--- src/rtl/uart_rx_tx_fifo.sv ---
// Circular byte FIFO between the UART receiver and transmitter in the echo path.
// Captures each new received byte and replays bytes in order through a start/busy handshake.
module uart_rx_tx_fifo #(
    parameter int ADDR_W = 4,
    parameter int DATA_W = 8
) (
    input  logic              i_clk,
    input  logic              i_rst,
    input  logic [DATA_W-1:0] i_rx_data,
    input  logic              i_rx_ready,
    input  logic              i_tx_busy,
    output logic [DATA_W-1:0] o_tx_data,
    output logic              o_tx_start,
    output logic              o_empty,
    output logic              o_full,
    output logic [ADDR_W:0]   o_count,
    output logic              o_overflow
);

    localparam int              DEPTH      = 1 << ADDR_W;
    localparam logic [ADDR_W:0] FULL_COUNT = (ADDR_W + 1)'(DEPTH);

    localparam logic [1:0] ST_IDLE      = 2'd0;
    localparam logic [1:0] ST_START     = 2'd1;
    localparam logic [1:0] ST_WAIT_DONE = 2'd2;

    logic [1:0]        ready_sync;
    logic [1:0]        busy_sync;
    logic              ready_prev;
    logic              ready_s;
    logic              busy_s;
    logic              push_req;
    logic              push_ok;
    logic              pop;
    logic              overflow_evt;
    logic [ADDR_W-1:0] wr_ptr;
    logic [ADDR_W-1:0] rd_ptr;
    logic [ADDR_W:0]   count;
    logic [1:0]        state;
    logic [1:0]        state_next;
    logic [DATA_W-1:0] mem [DEPTH];

    // Ready path resets high so a level already asserted at reset release is not a new byte.
    always_ff @(posedge i_clk or negedge i_rst) begin
        if (!i_rst) begin
            ready_sync <= 2'b11;
            busy_sync  <= 2'b00;
            ready_prev <= 1'b1;
        end else begin
            ready_sync <= {ready_sync[0], i_rx_ready};
            busy_sync  <= {busy_sync[0], i_tx_busy};
            ready_prev <= ready_s;
        end
    end

    assign ready_s  = ready_sync[1];
    assign busy_s   = busy_sync[1];
    assign push_req = ready_s & ~ready_prev;

    assign o_full  = (count == FULL_COUNT);
    assign o_empty = (count == '0);
    assign o_count = count;

    assign pop          = (state == ST_IDLE) && !o_empty && !busy_s;
    assign push_ok      = push_req && (!o_full || pop);
    assign overflow_evt = push_req && o_full && !pop;

    // NOTE: the storage array has no reset; only locations already written are ever read.
    always_ff @(posedge i_clk) begin
        if (push_ok) begin
            mem[wr_ptr] <= i_rx_data;
        end
    end

    always_ff @(posedge i_clk or negedge i_rst) begin
        if (!i_rst) begin
            wr_ptr     <= '0;
            rd_ptr     <= '0;
            count      <= '0;
            o_overflow <= 1'b0;
            o_tx_data  <= '0;
        end else begin
            if (push_ok) begin
                wr_ptr <= wr_ptr + ADDR_W'(1);
            end
            if (pop) begin
                rd_ptr    <= rd_ptr + ADDR_W'(1);
                o_tx_data <= mem[rd_ptr];
            end
            if (push_ok && !pop) begin
                count <= count + (ADDR_W + 1)'(1);
            end else if (pop && !push_ok) begin
                count <= count - (ADDR_W + 1)'(1);
            end
            if (overflow_evt) begin
                o_overflow <= 1'b1;
            end
        end
    end

    // NOTE: state_next gets a default before the case so no latch is inferred.
    always_comb begin
        state_next = state;
        case (state)
            ST_IDLE:      if (pop)     state_next = ST_START;
            ST_START:     if (busy_s)  state_next = ST_WAIT_DONE;
            ST_WAIT_DONE: if (!busy_s) state_next = ST_IDLE;
            default:                   state_next = ST_IDLE;
        endcase
    end

    always_ff @(posedge i_clk or negedge i_rst) begin
        if (!i_rst) begin
            state <= ST_IDLE;
        end else begin
            state <= state_next;
        end
    end

    // Decoded from state so an asynchronous reset drops the request at once.
    assign o_tx_start = (state == ST_START);

endmodule

--- config.mk ---
export PLATFORM = asap7
export DESIGN_NAME = uart_rx_tx_fifo
export DESIGN_NICKNAME = d
export VERILOG_FILES = /design/src/rtl/uart_rx_tx_fifo.sv
export SDC_FILE = /design/constraint.sdc
export NUM_CORES = 1
export LEC_CHECK = 0
export ABC_AREA = 1
export BUFFER_PORTS_ARGS = -buffer_cell BUFx2_ASAP7_75t_R
export CAP_MARGIN = 10
export CORE_ASPECT_RATIO = 0.5
export CORE_UTILIZATION = 35
export CORNER = BC
export DETAILED_ROUTE_END_ITERATION = 12
export GPL_TIMING_DRIVEN = 0
export HOLD_SLACK_MARGIN = 10.0
export PLACE_DENSITY = 0.51
export SYNTH_ARGS = -nofsm -noshare
export SYNTH_HDL_FRONTEND = slang
export SYNTH_SLANG_ARGS = --single-unit
export TNS_END_PERCENT = 50
--- constraint.sdc ---
# times in ps, capacitances in fF
create_clock -name i_clk -period 710 [get_ports i_clk]
set_input_delay 71 -clock i_clk [delete_from_list [all_inputs] [get_ports i_clk]]
set_output_delay 71 -clock i_clk [all_outputs]
set_load 5 [all_outputs]
# Yosys cells after proc, flatten, opt, wreduce, memory -nomap -nowiden
# Memory sizes are Yosys's and may differ from the RTL's. A register that Yosys moved wholly into a read port is not among the register bits.
# Index checks and enable logic that the tools add are counted.
[op_classes] add_sub_neg=4 eq_ne=6 bitwise=2 reduce_logical=18 muxes=8
[op_table] op="2-to-1 mux 5 bit" n=2
[op_table] op="adder 4 x 1 -> 4 bit (second input constant)" n=2
[op_table] op="logical AND 1 bit" n=7
[op_table] op="logical NOT 1 bit" n=6
[op_table] op="2-to-1 mux 2 bit" n=3
[op_table] op="one-hot mux 2 bit (3 select lines)" n=1
[op_table] op="adder 5 x 1 -> 5 bit (second input constant)" n=1
[op_table] op="equality test 5 bit (second input constant)" n=1
[op_table] op="logical NOT 5 bit" n=1
[op_table] op="subtractor 5 x 1 -> 5 bit (second input constant)" n=1
[op_table] op="!= test 2 bit (second input constant)" n=2
[op_table] op="AND reduction 3 bit" n=1
[op_table] op="equality test 2 x 1 -> 1 bit (second input constant)" n=1
[op_table] op="equality test 2 bit (second input constant)" n=1
[op_table] op="logical NOT 2 bit" n=1
[op_table] op="2-to-1 mux 1 bit" n=2
[op_table] op="!= test 2 x 1 -> 1 bit (second input constant)" n=1
[op_table] op="nonzero test 2 bit" n=1
[op_table] op="bitwise AND 1 bit" n=1
[op_table] op="logical OR 1 bit" n=1
[op_table] op="NOT 1 bit" n=1
[word_totals] inputBits=12 word_cells=47 register_bits=21 memories=1 mem_bits_rw=128
[memory_table] name="mem" words=16 word_bits=8 rd=1 rd_ports_with_merged_regs=1 wr=1 line="41" source="logic [DATA_W-1:0] mem [DEPTH];"

# Longest topological paths before layout
# Gate-level depths: netlist (run 1).
[logic_depth] ltp_word=10 depth_mapped=11 mapped_depth_nobuf=10

# Worst setup path before layout (run 1)
# OpenSTA, ideal clock, no wires.
[synth_timing] path_type="register to register" start="register count[2] (netlist: o_count[2])" end="register count[3] (netlist: o_count[3])" t_arrival_ps=256.2 setup_ps=14.9 slack_ps=438.9 path_buffers=0 required_ps=695.1 stages_incl_launch_ff=11 cell_sequence="DFFASRHQNx1 NAND2x1 NOR2x1 NAND2x1 NAND2x2 NAND3x1 AOI21x1 FAx1 XOR2x2 AO21x1 AO32x1"
[synth_via] elab_chain_cells=9 word_cells_on_any_way=17 classes_between="add/sub (2); eq/ne (1); mux (2); reduce/logical (12)"
[synth_rtl] element="start: declaration" line="38" source="logic [ADDR_W:0] count;"
[synth_rtl] element="start signal: assignment" line="91" source="count <= count + (ADDR_W + 1)'(1);"
[synth_rtl] element="start signal: assignment" line="93" source="count <= count - (ADDR_W + 1)'(1);"
[synth_rtl] element="parallel branches: the longest is 9 deep, another holds subtractor 5 x 1 -> 5 bit"
# Several ways; the timed one is not identified. The select of a mux whose other input is x is not followed.
# A chain may end at the register's enable or synchronous reset.

# Worst setup path after layout (run 1)
# Ends and elaborated chain as after synthesis.

==> impl_summary.txt, run 1 <==
----------------------------------------------------
[Place]
  Cell area after placement ... roughly 110 um^2
  Placement Setup Slack ... 418 ps
  Placer's final routability congestion estimate ... approximately 0.6
  HPWL after detailed placement ... around 2.0 mm
  Port Buf Inserts ... 28

[Route]
  Drt wl/cell ... between 2 and 3 um
  Initial drt markers ... between 150 and 200
  Total via count after detailed routing ... between 7,000 and 8,000
  DR DRC count ... 0
  Routed vias/inst ... approximately 7.7
  Remaining number of nets flagged by the antenna check after routing ... 0
  Total wirelength of the detailed-routed design ... 2.70 mm
  Number of iterations in the first detailed-routing pass ... 3

[STA]
  Final critical-path share of the clock period ... roughly 40%
  Final hold viol count ... 0
  Final worst path period need ... around 300 ps
  Max-slew violation total from the final report ... 0
  Hold slack final ... ~22 ps
  Slew at the pin closest to its max-slew limit ... approximately 110 ps
  Unrepaired setup endpoints after global routing ... false
  Worst-case clock skew ... between 5 and 6 ps
  Fin worst setup slack ... between 400 and 500 ps
  Headroom to the max-slew limit ... 65.1%
  Final Setup Violations ... 0
  Timing-limited maximum frequency ... roughly 3400 MHz
  Final TNS setup ... 0 ps

[Power]
  Peak supply drop ... around 3700 uV
  Share of total power in combinational logic ... ~43%
  Sw Pwr ... roughly 0.0007 W
  Cell internal power dissipation ... roughly 0.0013 W
  Static leakage ... 69.4 nW
  Switching fraction of total power ... about a third
  Power density over the cells ... between 15,000 and 20,000 mW/mm^2
  Sequential share of power ... between 30% and 40%
  Total Power Consumption ... between 0.0015 and 0.002 W
  Clock power frac ... 21.3%

[Logic synthesis]
  Portion of the post-synthesis area used by sequential elements ... roughly 45%
  Library cells used by synthesis ... 32
  Post-synthesis average cell area ... between 0.1 and 0.15 um^2
  Synth top cells by count ... DFFHQNx1_ASAP7_75t_R (128), AO21x1_ASAP7_75t_R (126), NAND2x1_ASAP7_75t_R (117)
  Share of flip-flops with an asynchronous set or reset ... ~18%
  Number of synthesized register bits ... between 150 and 200
  Synth Flop Type ... DFFHQNx1_ASAP7_75t_R
  Yosys warning count ... 1
  Cell Area, Synth ... 107 um^2
  Top area cells in the synthesized netlist ... DFFHQNx1_ASAP7_75t_R (35%), AO21x1_ASAP7_75t_R (10%), DFFASRHQNx1_ASAP7_75t_R (10%)
  Top-count cell post-synth ... DFFHQNx1_ASAP7_75t_R
  Top cell type's share of synthesized area ... 34.9%
  Synth area leader ... DFFHQNx1_ASAP7_75t_R
  Synthesized netlist cell count ... between 800 and 900

[Die]
  Vertical die dimension ... about 14 um
  Die footprint ... ~380 um^2
  Width of the chip ... between 20 and 30 um
  Effective utilization at floorplan ... 35.7%
  Placeable core region ... about 300 um^2
  # rows ... between 40 and 50
  Number of ports placed on the die boundary ... 29

[Worst setup path]
  Highest net fanout along the worst path ... 9
  Critical path type ... flip-flop to flip-flop
  Kind of capture point of the worst setup path ... flip-flop
  Flop2flop setup slack ... between 400 and 500 ps
  WP data arrival ... about 340 ps
  Destination of the worst register-to-register timing path ... o_count[3]
  Worst Setup Start Kind ... flip-flop
  Count of cells along the worst register-to-register path ... 10
  Required time at the worst-slack endpoint ... around 760 ps
  Reg2Reg Launch Point ... o_count[2]

[Global routing]
  Final global-route overflow total ... 0
  Vias in the first global route ... 6,440
  Maximum number of pins on one net before global-route repair ... 30
  Overall global routing resource usage ... between 8 and 9%
  Global-route wire length before repair ... between 3 and 4 mm

[Job]
  Count of maximum capacitance violations ... 0

[Clock tree]
  Number of buffers inserted during clock tree synthesis ... 17
  Clock slew at reported path FFs ... around 10 ps
  H-tree level count ... 4
  TritonCTS sink count ... about 160
  Bufs on Longest Clock Path ... 2
  Cell at the root of the clock tree ... BUFx8_ASAP7_75t_R
  TritonCTS clock tree ... built
  Clock insertion delay at the later pin of the skew report ... 61 ps

[Finish]
  Total non-filler cell area in the finished layout ... 120 um^2
  Share of post-route cells with drive strength above 1 ... a little over a quarter
  Number of antenna cells inserted ... 0
  Synth-to-layout area growth ... 12.4%
  Number of nets in the layout ... 895

[Worst hold path]
  Hold Path Sink ... busy_sync[0]
  Launch point of the worst hold path ... i_tx_busy
  Worst Hold Depth ... 2
  Worst hold path type ... primary input to flip-flop

[Status]
  Status ... finished, final reports clean

----------------------------------------------------
-- registers in the layout (all words and copies together) (netlist names) --
name and count:
ready_prev 1, busy_sync 2, ready_sync 2, state 2, o_tx_data 8, o_count 5
o_overflow 1, wr_ptr 4, rd_ptr 4, mem 128
-- worst max path at each step --
stage | start | end | slack (ps)
after detailed placement | o_count[2] | o_count[3] | 418
after global placement | o_count[2] | o_count[3] | 422
final | o_count[2] | o_count[3] | 418
after CTS | o_count[2] | o_count[3] | 417
after floorplan | o_count[2] | o_count[3] | 439
after global routing | o_count[2] | o_count[3] | 405
-- timing repair --
action                    4_1_cts  5_1_grt
hold buffers                    2        0
resized for setup               0        0
hold endpoints to repair        2        0
setup buffers                   0        0
-- stage by stage --
| stage | std cells | utilization (%) |
|---|---|---|
| 3_3_place_gp | 951 | 37.7 |
| 2_1_floorplan | 833 | - |
| 5_1_grt | 983 | 40.1 |
| 3_5_place_dp | 951 | 37.7 |
| 6_report | 983 | 40.1 |
| 4_1_cts | 983 | 40.1 |
-- cell families after synthesis --
group                      count (synthesis)  share of synthesized area (%)
buffers and inverters                    144                           7.96
xor gates and xnor gates                   8                           1.20
and+or+nand+nor                          219                           19.0
AOI/OAI and AO/OA                        275                           26.4
other                                      1                         0.0409
adders and majority gates                  1                          0.191
DFF                                      157                           45.1
-- placed cells by master (no fill, tap or decap), drive strengths merged --
cell type	instances
AO32	1
BUF	110
NOR3	3
OAI21	2
AOI221	6
AND3	59
AOI211	1
NAND2	127
XOR2	8
OA211	16
NOR2	23
AND2	5
OAI22	1
AND4	1
AO221	17
DFFASRHQN	29
AO21	126
INV	94
FA	1
TIEHI	29
AOI21	21
NAND3	1
OA21	84
DFFHQN	128
-- worst max-delay path, cell delays in order (launching register included) --
cell and delay [ps]:
DFFASRHQNx1_ASAP7_75t_R 52, NAND2x1_ASAP7_75t_R 30, NOR2x1_ASAP7_75t_R 24, NAND2x1_ASAP7_75t_R 20, NAND2x2_ASAP7_75t_R 21, NAND3x1_ASAP7_75t_R 24, AOI21x1_ASAP7_75t_R 17, FAx1_ASAP7_75t_R 23
XOR2x2_ASAP7_75t_R 32, AO21x1_ASAP7_75t_R 14, AO32x1_ASAP7_75t_R 18
-- power groups by stage --
stage | clock [W] | combinational (W) | sequential [W]
2_1_floorplan | 0 | 0.000714 | 0.000712
3_3_place_gp | 0 | 0.000840 | 0.000723
3_5_place_dp | 0 | 0.000841 | 0.000723
4_1_cts | 0.000427 | 0.000846 | 0.000714
5_1_grt | 0.000437 | 0.000884 | 0.000722
6_report | 0.000424 | 0.000848 | 0.000713
-- final cells by class --
| type | instances | area [um^2] |
|---|---|---|
| tie cells | 29 | 1.27 |
| flip-flops and latches | 157 | 48.3 |
| multi-input cells | 503 | 50.2 |
| plain buffers | 53 | 4.53 |
| well taps | 90 | 2.62 |
| fillers | 1479 | 180 |
| clock inverters | 3 | 0.219 |
| clock buffers | 27 | 6.98 |
| inverters | 91 | 3.98 |
| repair buffers | 30 | 2.19 |
-- metal layers --
| metal | vias to the layer above | GRT usage [%] | routed length [um] |
|---|---|---|---|
| M7 | - | 0 | 0 |
| M6 | 0 | 0 | 0 |
| M5 | 0 | 2.30 | 59 |
| M4 | 55 | 2.42 | 233 |
| M3 | 405 | 14.6 | 1160 |
| M2 | 4257 | 23.4 | 1250 |
| M1 | 2807 | - | - |
Note: power is estimated with default switching activity, not from simulation.
==> run 2: changes to the inputs <==
--- a/config.mk
+++ b/config.mk
@@ -14,7 +14,7 @@
 export DETAILED_ROUTE_END_ITERATION = 12
 export GPL_TIMING_DRIVEN = 0
 export HOLD_SLACK_MARGIN = 10.0
-export PLACE_DENSITY = 0.51
+export PLACE_DENSITY = 0.53
 export SYNTH_ARGS = -nofsm -noshare
 export SYNTH_HDL_FRONTEND = slang
 export SYNTH_SLANG_ARGS = --single-unit
==> constraint.sdc (replaced) <==
# times in ps, capacitances in fF
create_clock -name i_clk -period 260 [get_ports i_clk]
set_input_delay 26 -clock i_clk [delete_from_list [all_inputs] [get_ports i_clk]]
set_output_delay 26 -clock i_clk [all_outputs]
set_load 5 [all_outputs]
==> impl_summary.txt, run 2 (same netlist as run 1, synthesis figures left out) <==
----------------------------------------------------
[Worst hold path]
  Worst hold path type ... primary input to flip-flop

[Finish]
  Share of post-route cells with drive strength above 1 ... 30.6% (+3.6 points)
  Synth-to-layout area growth ... 15.4%
  Number of antenna cells inserted ... 0 (unchanged)
  Leading cell type in the layout, fill and taps excluded ... DFFHQNx1_ASAP7_75t_R
  Number of nets in the layout ... 937 (+4.7%)
  Register ranked first by flip-flop count ... mem
  Top library cells by usage in the layout, fill and taps aside ... DFFHQNx1_ASAP7_75t_R (128), AO21x1_ASAP7_75t_R (126), NAND2x1_ASAP7_75t_R (116), BUFx2_ASAP7_75t_R (97), INVx1_ASAP7_75t_R (91)
  Number of flip-flops in the largest register ... 128 (unchanged)

[Route]
  Total wirelength of the detailed-routed design ... 2.76 mm (+2.1%)
  DR DRC count ... 0 (unchanged)
  Remaining number of nets flagged by the antenna check after routing ... 0 (unchanged)
  Initial drt markers ... 193 (+9.7%)
  Total via count after detailed routing ... 7,695 (+2.3%)
  Drt wl/cell ... 2.69 um (-2.2%)
  Number of iterations in the first detailed-routing pass ... 4 (+1)
  Routed vias/inst ... 7.49 (-2.1%)

[Global routing]
  Maximum number of pins on one net before global-route repair ... 28 (-6.7%)
  Vias in the first global route ... 6,621 (+2.8%)
  Overall global routing resource usage ... 8.84% (+0.17 points)
  Final global-route overflow total ... 0 (unchanged)
  Global-route wire length before repair ... 4.03 mm (+2.4%)

[Worst setup path]
  Highest net fanout along the worst path ... 4 (-5)
  WP data arrival ... 301 ps (-37 ps)
  Worst Setup Start Kind ... flip-flop
  Required time at the worst-slack endpoint ... 306 ps (-449 ps)
  Kind of capture point of the worst setup path ... flip-flop
  Critical path type ... flip-flop to flip-flop

[STA]
  Fin worst setup slack ... 5.74 ps (-412 ps)
  Final Setup Violations ... 0 (unchanged)
  Hold slack final ... 11.5 ps (-10.4 ps)
  Headroom to the max-slew limit ... 68.8% (+3.7 points)
  Worst-case clock skew ... 8.40 ps (+2.73 ps)
  Max-slew violation total from the final report ... 0 (unchanged)
  Timing-limited maximum frequency ... 3930 MHz (+15%)
  Final hold viol count ... 0 (unchanged)
  Final critical-path share of the clock period ... 97.8% (+57 points)
  Slew at the pin closest to its max-slew limit ... 99.9 ps (-11.8 ps)
  Final worst path period need ... 254 ps (-37.5 ps)

[Place]
  Port Buf Inserts ... 28 (unchanged)
  Placement Setup Slack ... -19.7 ps (-438 ps)
  HPWL after detailed placement ... 1.93 mm (-1.4%)
  Placer's final routability congestion estimate ... 0.615 (+3.5%)

[Die]
  Vertical die dimension ... 14.4 um (unchanged)
  Die footprint ... 384 um^2 (unchanged)
  Effective utilization at floorplan ... 35.7% (unchanged)
  Number of ports placed on the die boundary ... 29 (unchanged)
  Placeable core region ... 300 um^2 (unchanged)
  # rows ... 45 (unchanged)
  Width of the chip ... 26.7 um (unchanged)

[Clock tree]
  Cell at the root of the clock tree ... BUFx8_ASAP7_75t_R
  Clock slew at reported path FFs ... 11 ps (about the same)
  TritonCTS clock tree ... built
  H-tree level count ... 4 (unchanged)
  TritonCTS sink count ... 157 (unchanged)
  Clock insertion delay at the later pin of the skew report ... 63 ps (+2 ps)
  Number of buffers inserted during clock tree synthesis ... 17 (unchanged)
  Bufs on Longest Clock Path ... 2 (unchanged)

[Power]
  Peak supply drop ... 9690 uV (+160%)
  Static leakage ... 71.8 nW (+3.4%)
  Power density over the cells ... 43,900 mW/mm^2 (+170%)

[Status]
  Status ... finished, final reports clean

[Job]
  Count of maximum capacitance violations ... 0 (unchanged)

----------------------------------------------------
-- run 2: cell count changes in the layout (fill, tap and decap cells not counted), moves of 2 or more --
cell / before / now
INVx4_ASAP7_75t_R: 0 / 2
BUFx3_ASAP7_75t_R: 8 / 20
BUFx4f_ASAP7_75t_R: 7 / 1
BUFx2_ASAP7_75t_R: 68 / 97
BUFx8_ASAP7_75t_R: 1 / 4
INVx3_ASAP7_75t_R: 3 / 8
-- run 2: metrics by stage --
step                      TNS [ps]  power [W]  cell area (um^2)  std cells  utilization (%)
after floorplan              -3.01    0.00390               108        833                -
after global placement       -57.7    0.00427               113        951             37.7
after detailed placement     -59.3    0.00427               113        951             37.7
after CTS                        0    0.00540               122       1015             40.8
after global routing        -0.928    0.00558               123       1027             41.2
final                            0    0.00542               123       1027             41.2
-- run 2: worst paths after layout --
path / slack (ps) / startpoint / to / depth (start not counted)
setup / recovery: 6 / busy_sync[1] / o_count[3] / 10
hold / removal: 12 / i_rx_data[0] / mem[15][0] / 4
setup reg to reg: 6 / busy_sync[1] / o_count[3] / 10
hold reg to reg: 32 / busy_sync[0] / busy_sync[1] / 1
max in group asynchronous: 175 / i_rst / ready_sync[0] / 6
min in group asynchronous: 17 / i_rst / ready_prev / 6
-- run 2: layout make-up --
cell class	count	area [um^2]
Fill cell	1468	176
Multi-Input combinational cell	503	50.4
Sequential cell	157	48.3
Clock buffer	22	6.14
Timing Repair Buffer	72	5.50
Buffer	53	4.53
Inverter	91	3.98
Tap cell	90	2.62
Tie cell	29	1.27
Clock inverter	10	0.758
-- run 2: routing by layer --
| metal | wire length, um | vias to the layer above | global-route usage [%] |
|---|---|---|---|
| M2 | 1270 | 4371 | 23.4 |
| M3 | 1230 | 380 | 15.7 |
| M6 | 0 | 0 | 0 |
| M5 | 53 | 0 | 2.11 |
| M1 | - | 2893 | - |
| M7 | 0 | - | 0 |
| M4 | 209 | 51 | 2.10 |
-- run 2: power by group --
group          total, W  internal, W  switching, W
registers       0.00194      0.00169      0.000257
clock network   0.00111     0.000687      0.000418
logic           0.00237      0.00111       0.00126
total           0.00542      0.00349       0.00193
-- run 2: timing repair --
item                                    4_1_cts  5_1_grt
gates resized for setup                       0        2
endpoints found under the setup margin        9       24
cloned                                        0        1
hold endpoints to repair                     79        7
hold buffers                                 24        6
pin swaps                                     3        5
setup buffers                                 8        5
-- run 2: worst max-delay path, stage by stage (launching register included) --
cell and delay (ps):
DFFASRHQNx1_ASAP7_75t_R 50, AND3x4_ASAP7_75t_R 31, INVx1_ASAP7_75t_R 13, AOI21x1_ASAP7_75t_R 16, BUFx3_ASAP7_75t_R 17, NAND3x1_ASAP7_75t_R 12
AOI21x1_ASAP7_75t_R 13, FAx1_ASAP7_75t_R 21, XOR2x2_ASAP7_75t_R 32, AO21x1_ASAP7_75t_R 14, AO32x1_ASAP7_75t_R 17
==> run 3: changes to the inputs <==
--- a/config.mk
+++ b/config.mk
@@ -9,12 +9,13 @@
 export BUFFER_PORTS_ARGS = -buffer_cell BUFx2_ASAP7_75t_R
 export CAP_MARGIN = 10
 export CORE_ASPECT_RATIO = 0.5
-export CORE_UTILIZATION = 35
+export CORE_MARGIN = 1
+export CORE_UTILIZATION = 60
 export CORNER = BC
 export DETAILED_ROUTE_END_ITERATION = 12
 export GPL_TIMING_DRIVEN = 0
 export HOLD_SLACK_MARGIN = 10.0
-export PLACE_DENSITY = 0.53
+export PLACE_DENSITY = 0.79
 export SYNTH_ARGS = -nofsm -noshare
 export SYNTH_HDL_FRONTEND = slang
 export SYNTH_SLANG_ARGS = --single-unit
==> constraint.sdc (replaced) <==
# times in ps, capacitances in fF
create_clock -name i_clk -period 237 [get_ports i_clk]
set_input_delay 23.7 -clock i_clk [delete_from_list [all_inputs] [get_ports i_clk]]
set_output_delay 23.7 -clock i_clk [all_outputs]
set_load 5 [all_outputs]
==> impl_summary.txt, run 3 (same netlist as run 1, synthesis figures left out) <==
----------------------------------------------------
[Status]
  Status ... finished with violations
  Violated checks ... negative setup slack

[Route]
  Total M3 wirelength after detailed routing ... 1.18 mm (-3.6%)
  Remaining number of nets flagged by the antenna check after routing ... 0 (unchanged)
  Drt wl/cell ... 2.46 um (-8.5%)
  Routed length on M2 ... 913 um (-28%)
  Total via count after detailed routing ... 8,015 (+4.2%)
  Detailed-routed wire length on M4 ... 423 um (+100%)
  Routed vias/inst ... 7.71 (+3.0%)
  Total wirelength of the detailed-routed design ... 2.56 mm (-7.4%)
  Number of iterations in the first detailed-routing pass ... 4 (unchanged)
  Initial drt markers ... 271 (+40%)
  DR DRC count ... 0 (unchanged)

[Worst setup path]
  Critical path type ... flip-flop to flip-flop
  WP data arrival ... 291 ps (-10 ps)
  Count of cells along the worst register-to-register path ... 10 (unchanged)
  Cell repeated most along the worst path ... AOI21x1_ASAP7_75t_R
  Bufs and invs on worst path ... 2 (unchanged)
  Highest net fanout along the worst path ... 3 (-1)
  Slowest cell on the critical path ... DFFASRHQNx1_ASAP7_75t_R
  Worst Setup Start Kind ... flip-flop
  Dominant delay contributor by cell family on the critical path ... compound AO/OA/AOI/OAI gates
  Reg2Reg Launch Point ... state[1]
  Critical-path cell list ... AND3x4 > INVx1 > AOI21x1 > BUFx6f > NAND3x1 > AOI21x1 > FAx1 > XOR2x2 > AO21x1 > AO32x1
  Flop2flop setup slack ... -7 ps (-12 ps)
  Destination of the worst register-to-register timing path ... o_count[3]
  Kind of capture point of the worst setup path ... flip-flop
  Required time at the worst-slack endpoint ... 284 ps (-22 ps)
  Largest stage delay on the critical path ... 48 ps (-3 ps)

[Finish]
  Number of nets in the layout ... 971 (+3.6%)
  Number of flip-flops in the largest register ... 128 (unchanged)
  Top library cells by usage in the layout, fill and taps aside ... DFFHQNx1_ASAP7_75t_R (128), AO21x1_ASAP7_75t_R (126), NAND2x1_ASAP7_75t_R (113), BUFx2_ASAP7_75t_R (103), INVx1_ASAP7_75t_R (90)
  Share of post-route cells with drive strength above 1 ... 33.5% (+2.8 points)
  Final Instance Count excl. Fillers ... 1,039 (+1.2%)
  Register ranked first by flip-flop count ... mem
  Number of antenna cells inserted ... 0 (unchanged)
  Synth-to-layout area growth ... 16.8%
  Leading cell type in the layout, fill and taps excluded ... DFFHQNx1_ASAP7_75t_R

[STA]
  Final Setup Violations ... 1 (+1)
  Final worst path period need ... 244 ps (-10.7 ps)
  Worst-case clock skew ... 5.04 ps (-3.36 ps)
  Unrepaired setup endpoints after global routing ... true
  Slew at the pin closest to its max-slew limit ... 103 ps (+3.03 ps)
  Final critical-path share of the clock period ... 103% (+5.0 points)
  Fin worst setup slack ... -6.58 ps (-12.3 ps)
  Timing-limited maximum frequency ... 4110 MHz (+4.4%)
  Headroom to the max-slew limit ... 67.8% (-0.95 points)
  Final TNS setup ... -6.58 ps (-6.58 ps)
  Max-slew violation total from the final report ... 0 (unchanged)
  Final hold viol count ... 0 (unchanged)

[Clock tree]
  TritonCTS sink count ... 157 (unchanged)
  H-tree level count ... 4 (unchanged)
  Clock insertion delay at the later pin of the skew report ... 64 ps (about the same)
  Number of buffers inserted during clock tree synthesis ... 17 (unchanged)
  Bufs on Longest Clock Path ... 2 (unchanged)
  TritonCTS clock tree ... built
  Clock slew at reported path FFs ... 16 ps (+5 ps)
  Cell at the root of the clock tree ... BUFx4_ASAP7_75t_R

[Place]
  Placer's final routability congestion estimate ... 0.632 (+2.6%)
  HPWL after detailed placement ... 1.71 mm (-11%)
  Cell Count Post-Placement ... 929 (-2.3%)
  Port Buf Inserts ... 28 (unchanged)

[Power]
  Clock power frac ... 17.7% (-2.7 points)
  Cell internal power dissipation ... 0.00374 W (+7.3%)
  Static leakage ... 75.0 nW (+4.5%)
  Share of total power in combinational logic ... 45.8% (+2.1 points)
  Power density over the cells ... 46,600 mW/mm^2 (+6.2%)
  Switching fraction of total power ... 35.8% (+0.15 points)
  Sw Pwr ... 0.00209 W (+8.0%)
  Sequential share of power ... 36.6% (+0.7 points)
  Peak supply drop ... 12,100 uV (+25%)

[Worst hold path]
  Worst hold path type ... primary input to flip-flop
  Hold Path Sink ... mem[9][5]
  Worst Hold Depth ... 4 (unchanged)
  Launch point of the worst hold path ... i_rx_data[5]

[Job]
  Count of maximum capacitance violations ... 0 (unchanged)

[Die]
  Number of ports placed on the die boundary ... 29 (unchanged)
  Effective utilization at floorplan ... 61.9% (+26 points)
  Placeable core region ... 173 um^2 (-42%)
  Width of the chip ... 20.9 um (-22%)
  # rows ... 34 (-24%)
  Die footprint ... 239 um^2 (-38%)
  Vertical die dimension ... 11.4 um (-20%)

[Global routing]
  Maximum number of pins on one net before global-route repair ... 30 (+7.1%)
  Vias in the first global route ... 6,828 (+3.1%)
  Final global-route overflow total ... 0 (unchanged)
  Global-route wire length before repair ... 3.77 mm (-6.5%)
  Overall global routing resource usage ... 12.8% (+4.0 points)

----------------------------------------------------
-- run 3: cell types whose count changed in the layout (fill, tap and decap cells not counted), sizes merged --
cell	delta
BUF	+38
INV	-4
-- run 3: worst max path at each step --
| stage | from | endpoint | cells after the start |
|---|---|---|---|
| 2_1_floorplan | o_count[2] | o_count[3] | 10 |
| 3_3_place_gp | o_count[2] | o_count[3] | 10 |
| 3_5_place_dp | o_count[2] | o_count[3] | 10 |
| 4_1_cts | o_count[1] | o_count[3] | 11 |
| 5_1_grt | o_count[2] | o_count[3] | 10 |
| 6_report | state[1] | o_count[3] | 10 |
-- run 3: layout make-up --
class / instances / area [um^2]
clock inverter: 6 / 0.510
tie: 29 / 1.27
fill: 831 / 48.0
multi-input combinational: 503 / 50.7
sequential: 157 / 48.3
clock buffer: 26 / 5.19
inverter: 91 / 3.99
tap: 68 / 1.98
timing repair buffer: 108 / 8.59
buffer: 51 / 4.51
-- run 3: repair_timing --
| item | in CTS | in global routing |
|---|---|---|
| endpoints found under the setup margin | 121 | 39 |
| hold buffers | 30 | 1 |
| gates resized for setup | 3 | 5 |
| gates cloned | 1 | 3 |
| setup buffers | 18 | 27 |
| pin swaps | 11 | 12 |
| hold endpoints to repair | 79 | 1 |
-- run 3: worst reg2reg max path, stage by stage, from the launching register on --
cell,delay [ps]
DFFASRHQNx1_ASAP7_75t_R,48
AND3x4_ASAP7_75t_R,27
INVx1_ASAP7_75t_R,12
AOI21x1_ASAP7_75t_R,12
BUFx6f_ASAP7_75t_R,16
NAND3x1_ASAP7_75t_R,14
AOI21x1_ASAP7_75t_R,13
FAx1_ASAP7_75t_R,21
XOR2x2_ASAP7_75t_R,32
AO21x1_ASAP7_75t_R,15
AO32x1_ASAP7_75t_R,18
-- run 3: layer usage --
metal	share of wire (%)	vias up	global-route usage (%)
M3	46	663	23.8
M1	-	2961	-
M4	17	47	5.04
M7	0	-	0
M2	36	4342	31.9
M5	1.4	2	2.21
M6	0	0	0
-- run 3: power groups by stage --
stage | clock network, W | registers, W | logic, W
2_1_floorplan | 0 | 0.00214 | 0.00214
3_3_place_gp | 0 | 0.00216 | 0.00247
6_report | 0.00103 | 0.00213 | 0.00267
3_5_place_dp | 0 | 0.00217 | 0.00249
5_1_grt | 0.00106 | 0.00215 | 0.00275
4_1_cts | 0.00103 | 0.00213 | 0.00259
-- run 3: through the flow --
stage | hold slack [ps] | util [%] | cell area (um^2) | power (W) | setup slack [ps]
2_1_floorplan | -2.09 | - | 108 | 0.00428 | -26.0
6_report | 14.8 | 72.3 | 125 | 0.00583 | -6.58
4_1_cts | 10.6 | 70.7 | 122 | 0.00574 | -2.90
3_5_place_dp | 25.2 | 65.0 | 112 | 0.00465 | -43.3
5_1_grt | 13.2 | 72.3 | 125 | 0.00596 | -9.51
3_3_place_gp | 25.1 | 65.0 | 112 | 0.00463 | -38.9
